**src/rtl/instr_encode_loader_pkg.sv**
```systemverilog
// Shared encoding constants, mnemonic codes and field-packing helpers for the instruction loader.
package instr_encode_loader_pkg;

  localparam logic [5:0] OPCODE_RTYPE = 6'h00;
  localparam logic [5:0] OPCODE_BEQ   = 6'h04;
  localparam logic [5:0] OPCODE_ADDI  = 6'h08;
  localparam logic [5:0] OPCODE_ADDIU = 6'h09;
  localparam logic [5:0] OPCODE_SLTI  = 6'h0A;
  localparam logic [5:0] OPCODE_SLTIU = 6'h0B;
  localparam logic [5:0] OPCODE_ANDI  = 6'h0C;
  localparam logic [5:0] OPCODE_ORI   = 6'h0D;
  localparam logic [5:0] OPCODE_XORI  = 6'h0E;

  localparam logic [5:0] FUNCT_SLL  = 6'h00;
  localparam logic [5:0] FUNCT_SRL  = 6'h02;
  localparam logic [5:0] FUNCT_SRA  = 6'h03;
  localparam logic [5:0] FUNCT_ADD  = 6'h20;
  localparam logic [5:0] FUNCT_ADDU = 6'h21;
  localparam logic [5:0] FUNCT_SUB  = 6'h22;
  localparam logic [5:0] FUNCT_SUBU = 6'h23;
  localparam logic [5:0] FUNCT_AND  = 6'h24;
  localparam logic [5:0] FUNCT_OR   = 6'h25;
  localparam logic [5:0] FUNCT_XOR  = 6'h26;
  localparam logic [5:0] FUNCT_SLT  = 6'h2A;
  localparam logic [5:0] FUNCT_SLTU = 6'h2B;

  // Codes 21..31 are not assigned and are treated as illegal.
  typedef enum logic [4:0] {
    MN_ADD   = 5'd0,
    MN_ADDU  = 5'd1,
    MN_SUB   = 5'd2,
    MN_SUBU  = 5'd3,
    MN_AND   = 5'd4,
    MN_OR    = 5'd5,
    MN_XOR   = 5'd6,
    MN_SLL   = 5'd7,
    MN_SRA   = 5'd8,
    MN_SRL   = 5'd9,
    MN_SLT   = 5'd10,
    MN_SLTU  = 5'd11,
    MN_ADDI  = 5'd12,
    MN_ADDIU = 5'd13,
    MN_ANDI  = 5'd14,
    MN_ORI   = 5'd15,
    MN_XORI  = 5'd16,
    MN_SLTI  = 5'd17,
    MN_SLTIU = 5'd18,
    MN_BEQ   = 5'd19,
    MN_NOP   = 5'd20
  } mnem_e;

  typedef enum logic [1:0] {
    ST_IDLE,
    ST_RUN,
    ST_DRAIN,
    ST_DONE
  } state_e;

  function automatic logic [31:0] pack_r(input logic [4:0] rs, input logic [4:0] rt,
                                         input logic [4:0] rd, input logic [4:0] shamt,
                                         input logic [5:0] funct);
    return {OPCODE_RTYPE, rs, rt, rd, shamt, funct};
  endfunction

  function automatic logic [31:0] pack_i(input logic [5:0] opcode, input logic [4:0] rs,
                                         input logic [4:0] rt, input logic [15:0] imm);
    return {opcode, rs, rt, imm};
  endfunction

endpackage

```
**src/rtl/instr_encode_loader_fifo.sv**
```systemverilog
// Synchronous FIFO holding encoded instruction words; pointers carry one wrap bit.
module instr_fifo
  #(parameter int unsigned DEPTH = 2,
    parameter int unsigned WIDTH = 32)
  (input  logic                     clk,
   input  logic                     rst,
   input  logic                     push,
   input  logic                     pop,
   input  logic [WIDTH-1:0]         wdata,
   output logic [WIDTH-1:0]         rdata,
   output logic                     full,
   output logic                     empty,
   output logic [$clog2(DEPTH):0]   count);

  localparam int unsigned PW = $clog2(DEPTH);

  logic [WIDTH-1:0] mem_q [DEPTH];
  logic [WIDTH-1:0] mem_d [DEPTH];
  logic [PW:0]      wr_ptr_q, wr_ptr_d;
  logic [PW:0]      rd_ptr_q, rd_ptr_d;
  logic             do_push, do_pop;

  assign empty   = (wr_ptr_q == rd_ptr_q);
  assign full    = (wr_ptr_q[PW] != rd_ptr_q[PW]) && (wr_ptr_q[PW-1:0] == rd_ptr_q[PW-1:0]);
  assign count   = wr_ptr_q - rd_ptr_q;
  assign rdata   = mem_q[rd_ptr_q[PW-1:0]];
  assign do_push = push && !full;
  assign do_pop  = pop && !empty;

  always_comb begin
    mem_d    = mem_q;
    wr_ptr_d = wr_ptr_q;
    rd_ptr_d = rd_ptr_q;
    if (do_push) begin
      mem_d[wr_ptr_q[PW-1:0]] = wdata;
      wr_ptr_d                = wr_ptr_q + 1'b1;
    end
    if (do_pop) begin
      rd_ptr_d = rd_ptr_q + 1'b1;
    end
  end

  always_ff @(posedge clk) begin
    if (rst) begin
      for (int unsigned i = 0; i < DEPTH; i++) begin
        mem_q[i] <= '0;
      end
      wr_ptr_q <= '0;
      rd_ptr_q <= '0;
    end else begin
      mem_q    <= mem_d;
      wr_ptr_q <= wr_ptr_d;
      rd_ptr_q <= rd_ptr_d;
    end
  end

endmodule

```
**src/rtl/instr_encode_loader.sv**
```systemverilog
// Encodes symbolic instructions into MIPS words and streams them into instruction memory.
module instr_encode_loader
  import instr_encode_loader_pkg::*;
  #(parameter int unsigned        ADDR_W     = 32,
    parameter logic [ADDR_W-1:0]  BASE_ADDR  = '0,
    parameter int unsigned        FIFO_DEPTH = 2)
  (input  logic              CLK,
   input  logic              Reset,
   input  logic              start,
   input  logic              in_valid,
   output logic              in_ready,
   input  logic [4:0]        in_mnem,
   input  logic [4:0]        in_rs,
   input  logic [4:0]        in_rt,
   input  logic [4:0]        in_rd,
   input  logic [15:0]       in_imm,
   input  logic              in_last,
   output logic              imem_we,
   input  logic              imem_ready,
   output logic [ADDR_W-1:0] imem_addr,
   output logic [31:0]       imem_wdata,
   output logic [15:0]       instr_count,
   output logic              done,
   output logic              err_illegal,
   output logic              err_wrap);

  localparam int unsigned       FPW       = $clog2(FIFO_DEPTH);
  localparam logic [ADDR_W:0]   ADDR_STEP = (ADDR_W + 1)'(4);

  state_e            state_q, state_d;
  logic [ADDR_W-1:0] addr_q, addr_d;
  logic [15:0]       count_q, count_d;
  logic              err_illegal_q, err_illegal_d;
  logic              err_wrap_q, err_wrap_d;

  logic [31:0]       enc_word;
  logic              enc_legal;
  logic              accept, push, wr_fire;
  logic              fifo_full, fifo_empty;
  logic [FPW:0]      fifo_count;
  logic [ADDR_W:0]   addr_inc;

  always_comb begin
    enc_legal = 1'b1;
    enc_word  = '0;
    case (in_mnem)
      MN_ADD:   enc_word = pack_r(in_rs, in_rt, in_rd, 5'd0, FUNCT_ADD);
      MN_ADDU:  enc_word = pack_r(in_rs, in_rt, in_rd, 5'd0, FUNCT_ADDU);
      MN_SUB:   enc_word = pack_r(in_rs, in_rt, in_rd, 5'd0, FUNCT_SUB);
      MN_SUBU:  enc_word = pack_r(in_rs, in_rt, in_rd, 5'd0, FUNCT_SUBU);
      MN_AND:   enc_word = pack_r(in_rs, in_rt, in_rd, 5'd0, FUNCT_AND);
      MN_OR:    enc_word = pack_r(in_rs, in_rt, in_rd, 5'd0, FUNCT_OR);
      MN_XOR:   enc_word = pack_r(in_rs, in_rt, in_rd, 5'd0, FUNCT_XOR);
      MN_SLT:   enc_word = pack_r(in_rs, in_rt, in_rd, 5'd0, FUNCT_SLT);
      MN_SLTU:  enc_word = pack_r(in_rs, in_rt, in_rd, 5'd0, FUNCT_SLTU);
      // Shifts take the shift amount from the immediate and never use rs.
      MN_SLL:   enc_word = pack_r(5'd0, in_rt, in_rd, in_imm[4:0], FUNCT_SLL);
      MN_SRL:   enc_word = pack_r(5'd0, in_rt, in_rd, in_imm[4:0], FUNCT_SRL);
      MN_SRA:   enc_word = pack_r(5'd0, in_rt, in_rd, in_imm[4:0], FUNCT_SRA);
      MN_ADDI:  enc_word = pack_i(OPCODE_ADDI, in_rs, in_rt, in_imm);
      MN_ADDIU: enc_word = pack_i(OPCODE_ADDIU, in_rs, in_rt, in_imm);
      MN_ANDI:  enc_word = pack_i(OPCODE_ANDI, in_rs, in_rt, in_imm);
      MN_ORI:   enc_word = pack_i(OPCODE_ORI, in_rs, in_rt, in_imm);
      MN_XORI:  enc_word = pack_i(OPCODE_XORI, in_rs, in_rt, in_imm);
      MN_SLTI:  enc_word = pack_i(OPCODE_SLTI, in_rs, in_rt, in_imm);
      MN_SLTIU: enc_word = pack_i(OPCODE_SLTIU, in_rs, in_rt, in_imm);
      MN_BEQ:   enc_word = pack_i(OPCODE_BEQ, in_rs, in_rt, in_imm);
      MN_NOP:   enc_word = '0;
      default:  enc_legal = 1'b0;
    endcase
  end

  assign in_ready = (state_q == ST_RUN) && !fifo_full;
  assign imem_we  = ((state_q == ST_RUN) || (state_q == ST_DRAIN)) && !fifo_empty;
  assign accept   = in_valid && in_ready;
  assign push     = accept && enc_legal;
  assign wr_fire  = imem_we && imem_ready;
  assign addr_inc = {1'b0, addr_q} + ADDR_STEP;

  instr_fifo #(.DEPTH(FIFO_DEPTH), .WIDTH(32)) u_fifo (
    .clk   (CLK),
    .rst   (Reset),
    .push  (push),
    .pop   (wr_fire),
    .wdata (enc_word),
    .rdata (imem_wdata),
    .full  (fifo_full),
    .empty (fifo_empty),
    .count (fifo_count)
  );

  always_comb begin
    state_d       = state_q;
    addr_d        = addr_q;
    count_d       = count_q;
    err_illegal_d = err_illegal_q;
    err_wrap_d    = err_wrap_q;
    case (state_q)
      ST_IDLE: begin
        if (start) begin
          state_d       = ST_RUN;
          addr_d        = BASE_ADDR;
          count_d       = '0;
          err_illegal_d = 1'b0;
          err_wrap_d    = 1'b0;
        end
      end
      ST_RUN: begin
        if (accept && in_last) state_d = ST_DRAIN;
      end
      // Leave DRAIN as the last word is accepted so done follows the final write directly.
      ST_DRAIN: begin
        if (fifo_empty || (wr_fire && (fifo_count == (FPW + 1)'(1)))) state_d = ST_DONE;
      end
      ST_DONE: state_d = ST_IDLE;
      default: state_d = ST_IDLE;
    endcase
    if (accept && !enc_legal) err_illegal_d = 1'b1;
    if (wr_fire) begin
      addr_d = addr_inc[ADDR_W-1:0];
      if (addr_inc[ADDR_W]) err_wrap_d = 1'b1;
      if (count_q != 16'hFFFF) count_d = count_q + 16'd1;
    end
  end

  always_ff @(posedge CLK) begin
    if (Reset) begin
      state_q       <= ST_IDLE;
      addr_q        <= BASE_ADDR;
      count_q       <= '0;
      err_illegal_q <= 1'b0;
      err_wrap_q    <= 1'b0;
    end else begin
      state_q       <= state_d;
      addr_q        <= addr_d;
      count_q       <= count_d;
      err_illegal_q <= err_illegal_d;
      err_wrap_q    <= err_wrap_d;
    end
  end

  assign imem_addr   = addr_q;
  assign instr_count = count_q;
  assign done        = (state_q == ST_DONE);
  assign err_illegal = err_illegal_q;
  assign err_wrap    = err_wrap_q;

endmodule

```
**config.mk**
```make
export PLATFORM = asap7
export DESIGN_NAME = instr_encode_loader
export DESIGN_NICKNAME = d
export VERILOG_FILES = /design/src/rtl/instr_encode_loader_pkg.sv /design/src/rtl/instr_encode_loader_fifo.sv /design/src/rtl/instr_encode_loader.sv
export SDC_FILE = /design/constraint.sdc
export NUM_CORES = 1
export LEC_CHECK = 0
export BUFFER_PORTS_ARGS = -buffer_cell BUFx2_ASAP7_75t_R
export CAP_MARGIN = 10
export CORE_MARGIN = 1
export CORE_UTILIZATION = 40
export CORNER = TC
export DETAILED_ROUTE_END_ITERATION = 10
export PLACE_DENSITY = 0.64
export SETUP_SLACK_MARGIN = 50.0
export SLEW_MARGIN = 25
export SYNTH_ARGS = -nofsm -noshare
export SYNTH_HDL_FRONTEND = slang
export SYNTH_SLANG_ARGS = --single-unit
```
**constraint.sdc**
```tcl
# times in ps, capacitances in fF
create_clock -name CLK -period 350 [get_ports CLK]
set_input_delay 35 -clock CLK [delete_from_list [all_inputs] [get_ports CLK]]
set_output_delay 35 -clock CLK [all_outputs]
set_load 5 [all_outputs]
```
* Word-level counts from Yosys, hierarchy flattened
Index checks and enable logic that the tools add are counted.
** Storage, ports and cells
- Output and inout bits :: 85
- Logic and storage cells :: 103
- Flip-flop bits (word level) :: 120
- Input bits :: 42
** Cells by class
- Magnitude comparators :: 3
- Mux-type cells :: 26
- $add $sub $neg :: 5
- Reduce and logical (&&, ||, !) cells :: 27
- Equal/unequal tests :: 31
- Bitwise gates (word level) :: 2
** Operators with widths (count)
- one-hot mux 30 bit (20 select lines) :: 1
- two-way mux 32 bit :: 7
- bitwise mux 64 bit :: 1
- two-way mux 16 bit :: 4
- equality test 5 x 4 -> 1 bit, second input constant :: 8
- adder 32 x 3 -> 33 bit, second input constant :: 1
- demux 32 bit (select 1 bit) :: 1
- equality test 5 bit, second input constant :: 5
- OR reduction 21 bit :: 1
- equality test 5 x 3 -> 1 bit, second input constant :: 4
- adder 16 x 1 -> 16 bit, second input constant :: 1
- != test 16 bit, second input constant :: 1
- logical AND 1 bit :: 12
- equality test 5 x 2 -> 1 bit, second input constant :: 2
- two-way mux 1 bit :: 8
- one-hot mux 2 bit (4 select lines) :: 1
- nonzero test 2 bit :: 4
- two-way mux 2 bit :: 3
- equality test 5 x 1 -> 1 bit, second input constant :: 1
- zero test 5 bit :: 1
- adder 2 x 1 -> 2 bit, second input constant :: 2
- equality test 2 x 1 -> 1 bit, second input constant :: 2
- equality test 2 bit, second input constant :: 2
- greater-or-equal comparator 2 bit, second input constant :: 2
- 13 further kinds :: 19

* Depth between registers and ports, before layout
- Word-level depth :: 8
- Depth in mapped cells :: 8
- Depth with buffers taken out :: 6

* Hierarchy
From an unflattened synthesis, not the netlist that was laid out.
** Unflattened totals
- Cell total of the unflattened synthesis :: 738
- Area total of the unflattened synthesis :: 91.869 um^2
** By module, submodules not included
- instr_encode_loader :: cells each 420, times used 1, seq. area each 14.580 um^2, area an instance 48.347 um^2
- instr_fifo :: cells each 318, times used 1, seq. area each 19.829 um^2, area an instance 43.521 um^2

* Least setup slack after synthesis
No wires, ideal clock.
- Path type :: register -> register
- From :: register addr_q[10] (netlist: imem_addr[10])
- To :: register addr_q[22] (netlist: imem_addr[22])
- Cell stages (with the launch flop) :: 7
- Clock period less this slack :: 328.9 ps
- Library setup time :: 20.8 ps
- Buffers on the path :: 1
- Arrival time :: 308.1 ps
- Setup slack :: 21.1 ps
- Cells stage by stage :: DFFHQNx1 > OR5x1 > OR4x2 > OR5x1 > BUFx6f > OR5x1 > OAI21x1
** Between the ends
- Longest elaborated chain between the ends :: 2
** RTL lines
- start: declaration :: line instr_encode_loader.sv:31 : logic [ADDR_W-1:0] addr_q, addr_d;
- start signal: assignment :: line instr_encode_loader.sv:135 : addr_q <= addr_d;
- adder 32 x 3 -> 33 bit :: line instr_encode_loader.sv:78 : assign addr_inc = {1'b0, addr_q} + ADDR_STEP;
- two-way mux 32 bit :: line instr_encode_loader.sv:119 : if (wr_fire) begin
Every way passes these cells.
A chain may end at the register's enable or synchronous reset.

* Final worst setup path
- From :: register addr_q[9] (netlist: imem_addr[9])
- To :: register addr_q[19] (netlist: imem_addr[19])
The elaborated chain is that of the path after synthesis.

==> flow_metrics.env <==
export IMPL_syn_cell_area_um2=94.0
export IMPL_crit_reg2reg_launch="imem_addr[9]"
export IMPL_final_layout_size_suffix_gt1_share_pct=43.8
export IMPL_critPathKind="reg -> reg"
export IMPL_via_count=7495
export IMPL_cp_capture_type="flip-flop"
export IMPL_cts_sinks=114
export IMPL_hold_violations=0
export IMPL_tritoncts="done"
export IMPL_detail_route_drc_violations=0
export IMPL_critPathTopFamily="simple AND/OR/NAND/NOR gates"
export IMPL_vdd_ir_drop_max_mv=4.33
export IMPL_cp_arrival_ps=381
export IMPL_worstSetupStartpointType="flip-flop"
export IMPL_core_area_um2=231
export IMPL_dp_hpwl_mm=1.40
export IMPL_synthesis_area_per_instance_um2=0.120
export IMPL_fin_util_pct=52.6
export IMPL_power_per_cell_area_nw_per_um2=9150
export IMPL_power_share_clock_pct=49.2
export IMPL_tritoncts_num_buffers=17
export IMPL_fin_crit_sh_pct=89.3
export IMPL_rsz0062_at_grt="yes"
export IMPL_wirelength_mm=2.22
export IMPL_relSlewSlack_pct=58.2
export IMPL_worst_hold_path_num_cells=3
export IMPL_grt_use_total_pct=8.68
export IMPL_detailedRoute_firstIterationViolations=173
export IMPL_max_cap_violations=0
export IMPL_cts_max_level=4
export IMPL_grt_pass1_vias=7005
export IMPL_worst_r2r_cell_count=6
export IMPL_dieWidth_um=17.3
export IMPL_grt_overflow_total=0
export IMPL_vias_per_cell=6.95
export IMPL_grt_first_pass_wirelength_mm=3.39
export IMPL_tns_ps=0
export IMPL_ctsLongestPathBuffers=2
export IMPL_cpPeakStageDelay_ps=58
export IMPL_antenna_cells=0
export IMPL_worst_path_max_fanout=6
export IMPL_pin_count_of_the_biggest_net_entering_global_routing=36
export IMPL_clkTransAtPathRegs_ps=18
export IMPL_power_internal_uw=831
export IMPL_timing_fmax_ghz=3.20
export IMPL_ant_nets=0
export IMPL_crit_path_frequent_cell="OR4x2_ASAP7_75t_R"
export IMPL_layout_commonest_cell="DFFHQNx1_ASAP7_75t_R"
export IMPL_drv_slew=0
export IMPL_p_comb_share_pct=14.2
export IMPL_status="completed"
export IMPL_cell_types_with_the_largest_area_share_after_synthesis="DFFHQNx1_ASAP7_75t_R (35%), NAND2x1_ASAP7_75t_R (8.9%), OA21x2_ASAP7_75t_R (6.4%)"
export IMPL_gp_routability_congestion=0.530
export IMPL_wire_per_inst_um=2.06
export IMPL_die_height_um=17.3
export IMPL_effective_utilization_at_floorplan_pct=40.7
export IMPL_mostFrequentLayoutCells="DFFHQNx1_ASAP7_75t_R (113), BUFx2_ASAP7_75t_R (108), INVx1_ASAP7_75t_R (90), NAND2x1_ASAP7_75t_R (74), OA21x2_ASAP7_75t_R (59)"
export IMPL_layout_min_cycle_time_ps=313
export IMPL_clock_latency_at_the_later_pin_of_the_worst_skew_pair_ps=83
export IMPL_timing_worst_slew_pin_value_ps=134
export IMPL_drt_pre_antenna_iters=4
export IMPL_worst_ep_required_time_ps=418
export IMPL_yosys_area_top_type_share_pct=35.4
export IMPL_hold_start="in_imm[7]"
export IMPL_fp_row_count=56
export IMPL_port_buffers=122
export IMPL_synth_yosys_warnings=1
export IMPL_synthToLayoutAreaGrowth_pct=29.2
export IMPL_synth_sequential_area_ratio_pct=35.4
export IMPL_slowest_stage="OR5x1_ASAP7_75t_R"
export IMPL_pwr_share_seq_pct=36.6
export IMPL_synth_lib_cells_used_distinct=34
export IMPL_holdPathEnd="u_fifo.mem_q[7]"
export IMPL_report_final_setup_viol=0
export IMPL_nNetsFinal=995
export IMPL_power_static_leakage_nw=135
export IMPL_cp_buffers_inverters=1
export IMPL_path_type_of_the_worst_min_delay_path="in -> reg"
export IMPL_asr_flop_ratio_synth_pct=0
export IMPL_die_area_um2=300
export IMPL_r2r_setup_slack_ps=37
export IMPL_clockRootBuffer="BUFx4_ASAP7_75t_R"
export IMPL_rr_endpoint="imem_addr[19]"
export IMPL_net_switching_power_uw=280
export IMPL_crit_chain="OR5x1 > OR4x2 > BUFx6f > OR4x2 > OR4x1 > NAND2x1"
export IMPL_postSynthCellCount=784
export IMPL_swShare_pct=25.2
export IMPL_ffs_latches_synth=114
export IMPL_synth_top_area_cell="DFFHQNx1_ASAP7_75t_R"
export IMPL_filler_cell_count=1245
export IMPL_synth_top_flop_cell="DFFHQNx1_ASAP7_75t_R"
export IMPL_clock_skew_ps=5.28
export IMPL_io_pins=127
-- area by class of cell --
| class | instances | area, um2 | area share (%) |
|---|---|---|---|
| Clock buffer | 24 | 5.64 | 4.65 |
| Clock inverter | 8 | 1.24 | 1.02 |
| Inverter | 92 | 4.05 | 3.34 |
| Multi-Input combinational cell | 521 | 54.0 | 44.4 |
| Sequential cell | 114 | 33.3 | 27.4 |
| Tap cell | 112 | 3.27 | 2.69 |
| Tie cell | 4 | 0.175 | 0.144 |
| Timing Repair Buffer | 203 | 19.9 | 16.4 |
-- routing by layer --
metal  vias up  track usage (%)  wire (um)
M7           -                0          0
M6           0                0          0
M5           0             2.27         72
M4          90             2.84        181
M3         405             17.1       1080
M2        3989             20.2        895
M1        3011                -          -
-- Yosys cell counts (3+ instances only) --
library cell / n
AND3x1_ASAP7_75t_R: 42
NOR2x1_ASAP7_75t_R: 39
BUFx2_ASAP7_75t_R: 54
OA211x2_ASAP7_75t_R: 45
OR3x1_ASAP7_75t_R: 33
AND4x1_ASAP7_75t_R: 7
INVx1_ASAP7_75t_R: 92
AO22x1_ASAP7_75t_R: 16
OR2x2_ASAP7_75t_R: 13
OAI21x1_ASAP7_75t_R: 16
NOR3x1_ASAP7_75t_R: 8
AND2x2_ASAP7_75t_R: 21
OR5x1_ASAP7_75t_R: 8
DFFHQNx1_ASAP7_75t_R: 114
AO32x1_ASAP7_75t_R: 3
AOI21x1_ASAP7_75t_R: 19
NAND2x1_ASAP7_75t_R: 96
AO21x1_ASAP7_75t_R: 49
OA21x2_ASAP7_75t_R: 59
OR4x1_ASAP7_75t_R: 24
XNOR2x2_ASAP7_75t_R: 9
-- stage by stage --
stage / cell area (um2) / hold slack, ps / instances / setup WS, ps / power, mW
6_report: 121 / 4.96 / 1078 / 37.4 / 1.11
5_1_grt: 121 / 0.334 / 1078 / 31.3 / 1.14
4_1_cts: 116 / 0.926 / 1058 / 34.9 / 1.10
3_5_place_dp: 105 / 55.1 / 995 / 18.9 / 0.549
3_3_place_gp: 105 / 54.8 / 995 / 20.8 / 0.549
2_1_floorplan: 94.4 / 50.6 / 787 / 24.2 / 0.521
-- worst max-delay path by stage --
stage                        startpoint       endpoint  slack [ps]  cells past startpoint
after CTS                 imem_addr[13]  imem_addr[26]          35                      5
after floorplan           imem_addr[10]  imem_addr[22]          24                      6
after global routing       imem_addr[9]  imem_addr[19]          31                      6
after detailed placement  imem_addr[13]  imem_addr[26]          19                      5
final                      imem_addr[9]  imem_addr[19]          37                      6
after global placement    imem_addr[13]  imem_addr[26]          21                      5
-- repair_timing --
| item | 4_1_cts | 5_1_grt |
|---|---|---|
| setup buffers | 12 | 11 |
| pin swaps | 19 | 34 |
| hold buffers | 14 | 4 |
| hold endpoints to repair | 24 | 8 |
| endpoints found under the setup margin | 58 | 92 |
| gates cloned | 5 | 5 |
| gates resized for setup | 52 | 100 |
-- registers in the layout, summed over array words and instances, names as in the netlist --
name,cells
err_illegal,1
err_wrap,1
imem_addr,30
instr_count,16
state_q,2
u_fifo.mem_q,60
u_fifo.rd_ptr_q,2
u_fifo.wr_ptr_q,2
-- kinds of logic after synthesis --
group                  share of synthesized area (%)
XOR/XNOR                                        1.88
buffers and inverters                           8.72
flip-flops                                      35.4
AND/OR/NAND/NOR                                 29.0
AO/OA/AOI/OAI                                   25.0
other                                         0.0465
-- power groups by stage --
| stage | registers [mW] | logic (mW) | clock network [mW] |
|---|---|---|---|
| 2_1_floorplan | 0.418 | 0.103 | 0 |
| 3_3_place_gp | 0.418 | 0.132 | 0 |
| 3_5_place_dp | 0.418 | 0.131 | 0 |
| 4_1_cts | 0.406 | 0.142 | 0.550 |
| 5_1_grt | 0.407 | 0.165 | 0.564 |
| 6_report | 0.407 | 0.158 | 0.546 |
-- worst register-to-register path, delay by kind of cell, from the launching register on --
| family | cells | stage delay (ps) |
|---|---|---|
| buffers and inverters | 1 | 22 |
| flip-flops | 1 | 54 |
| AND/OR/NAND/NOR | 5 | 221 |
No activity file was read; power rests on OpenSTA's default activity.
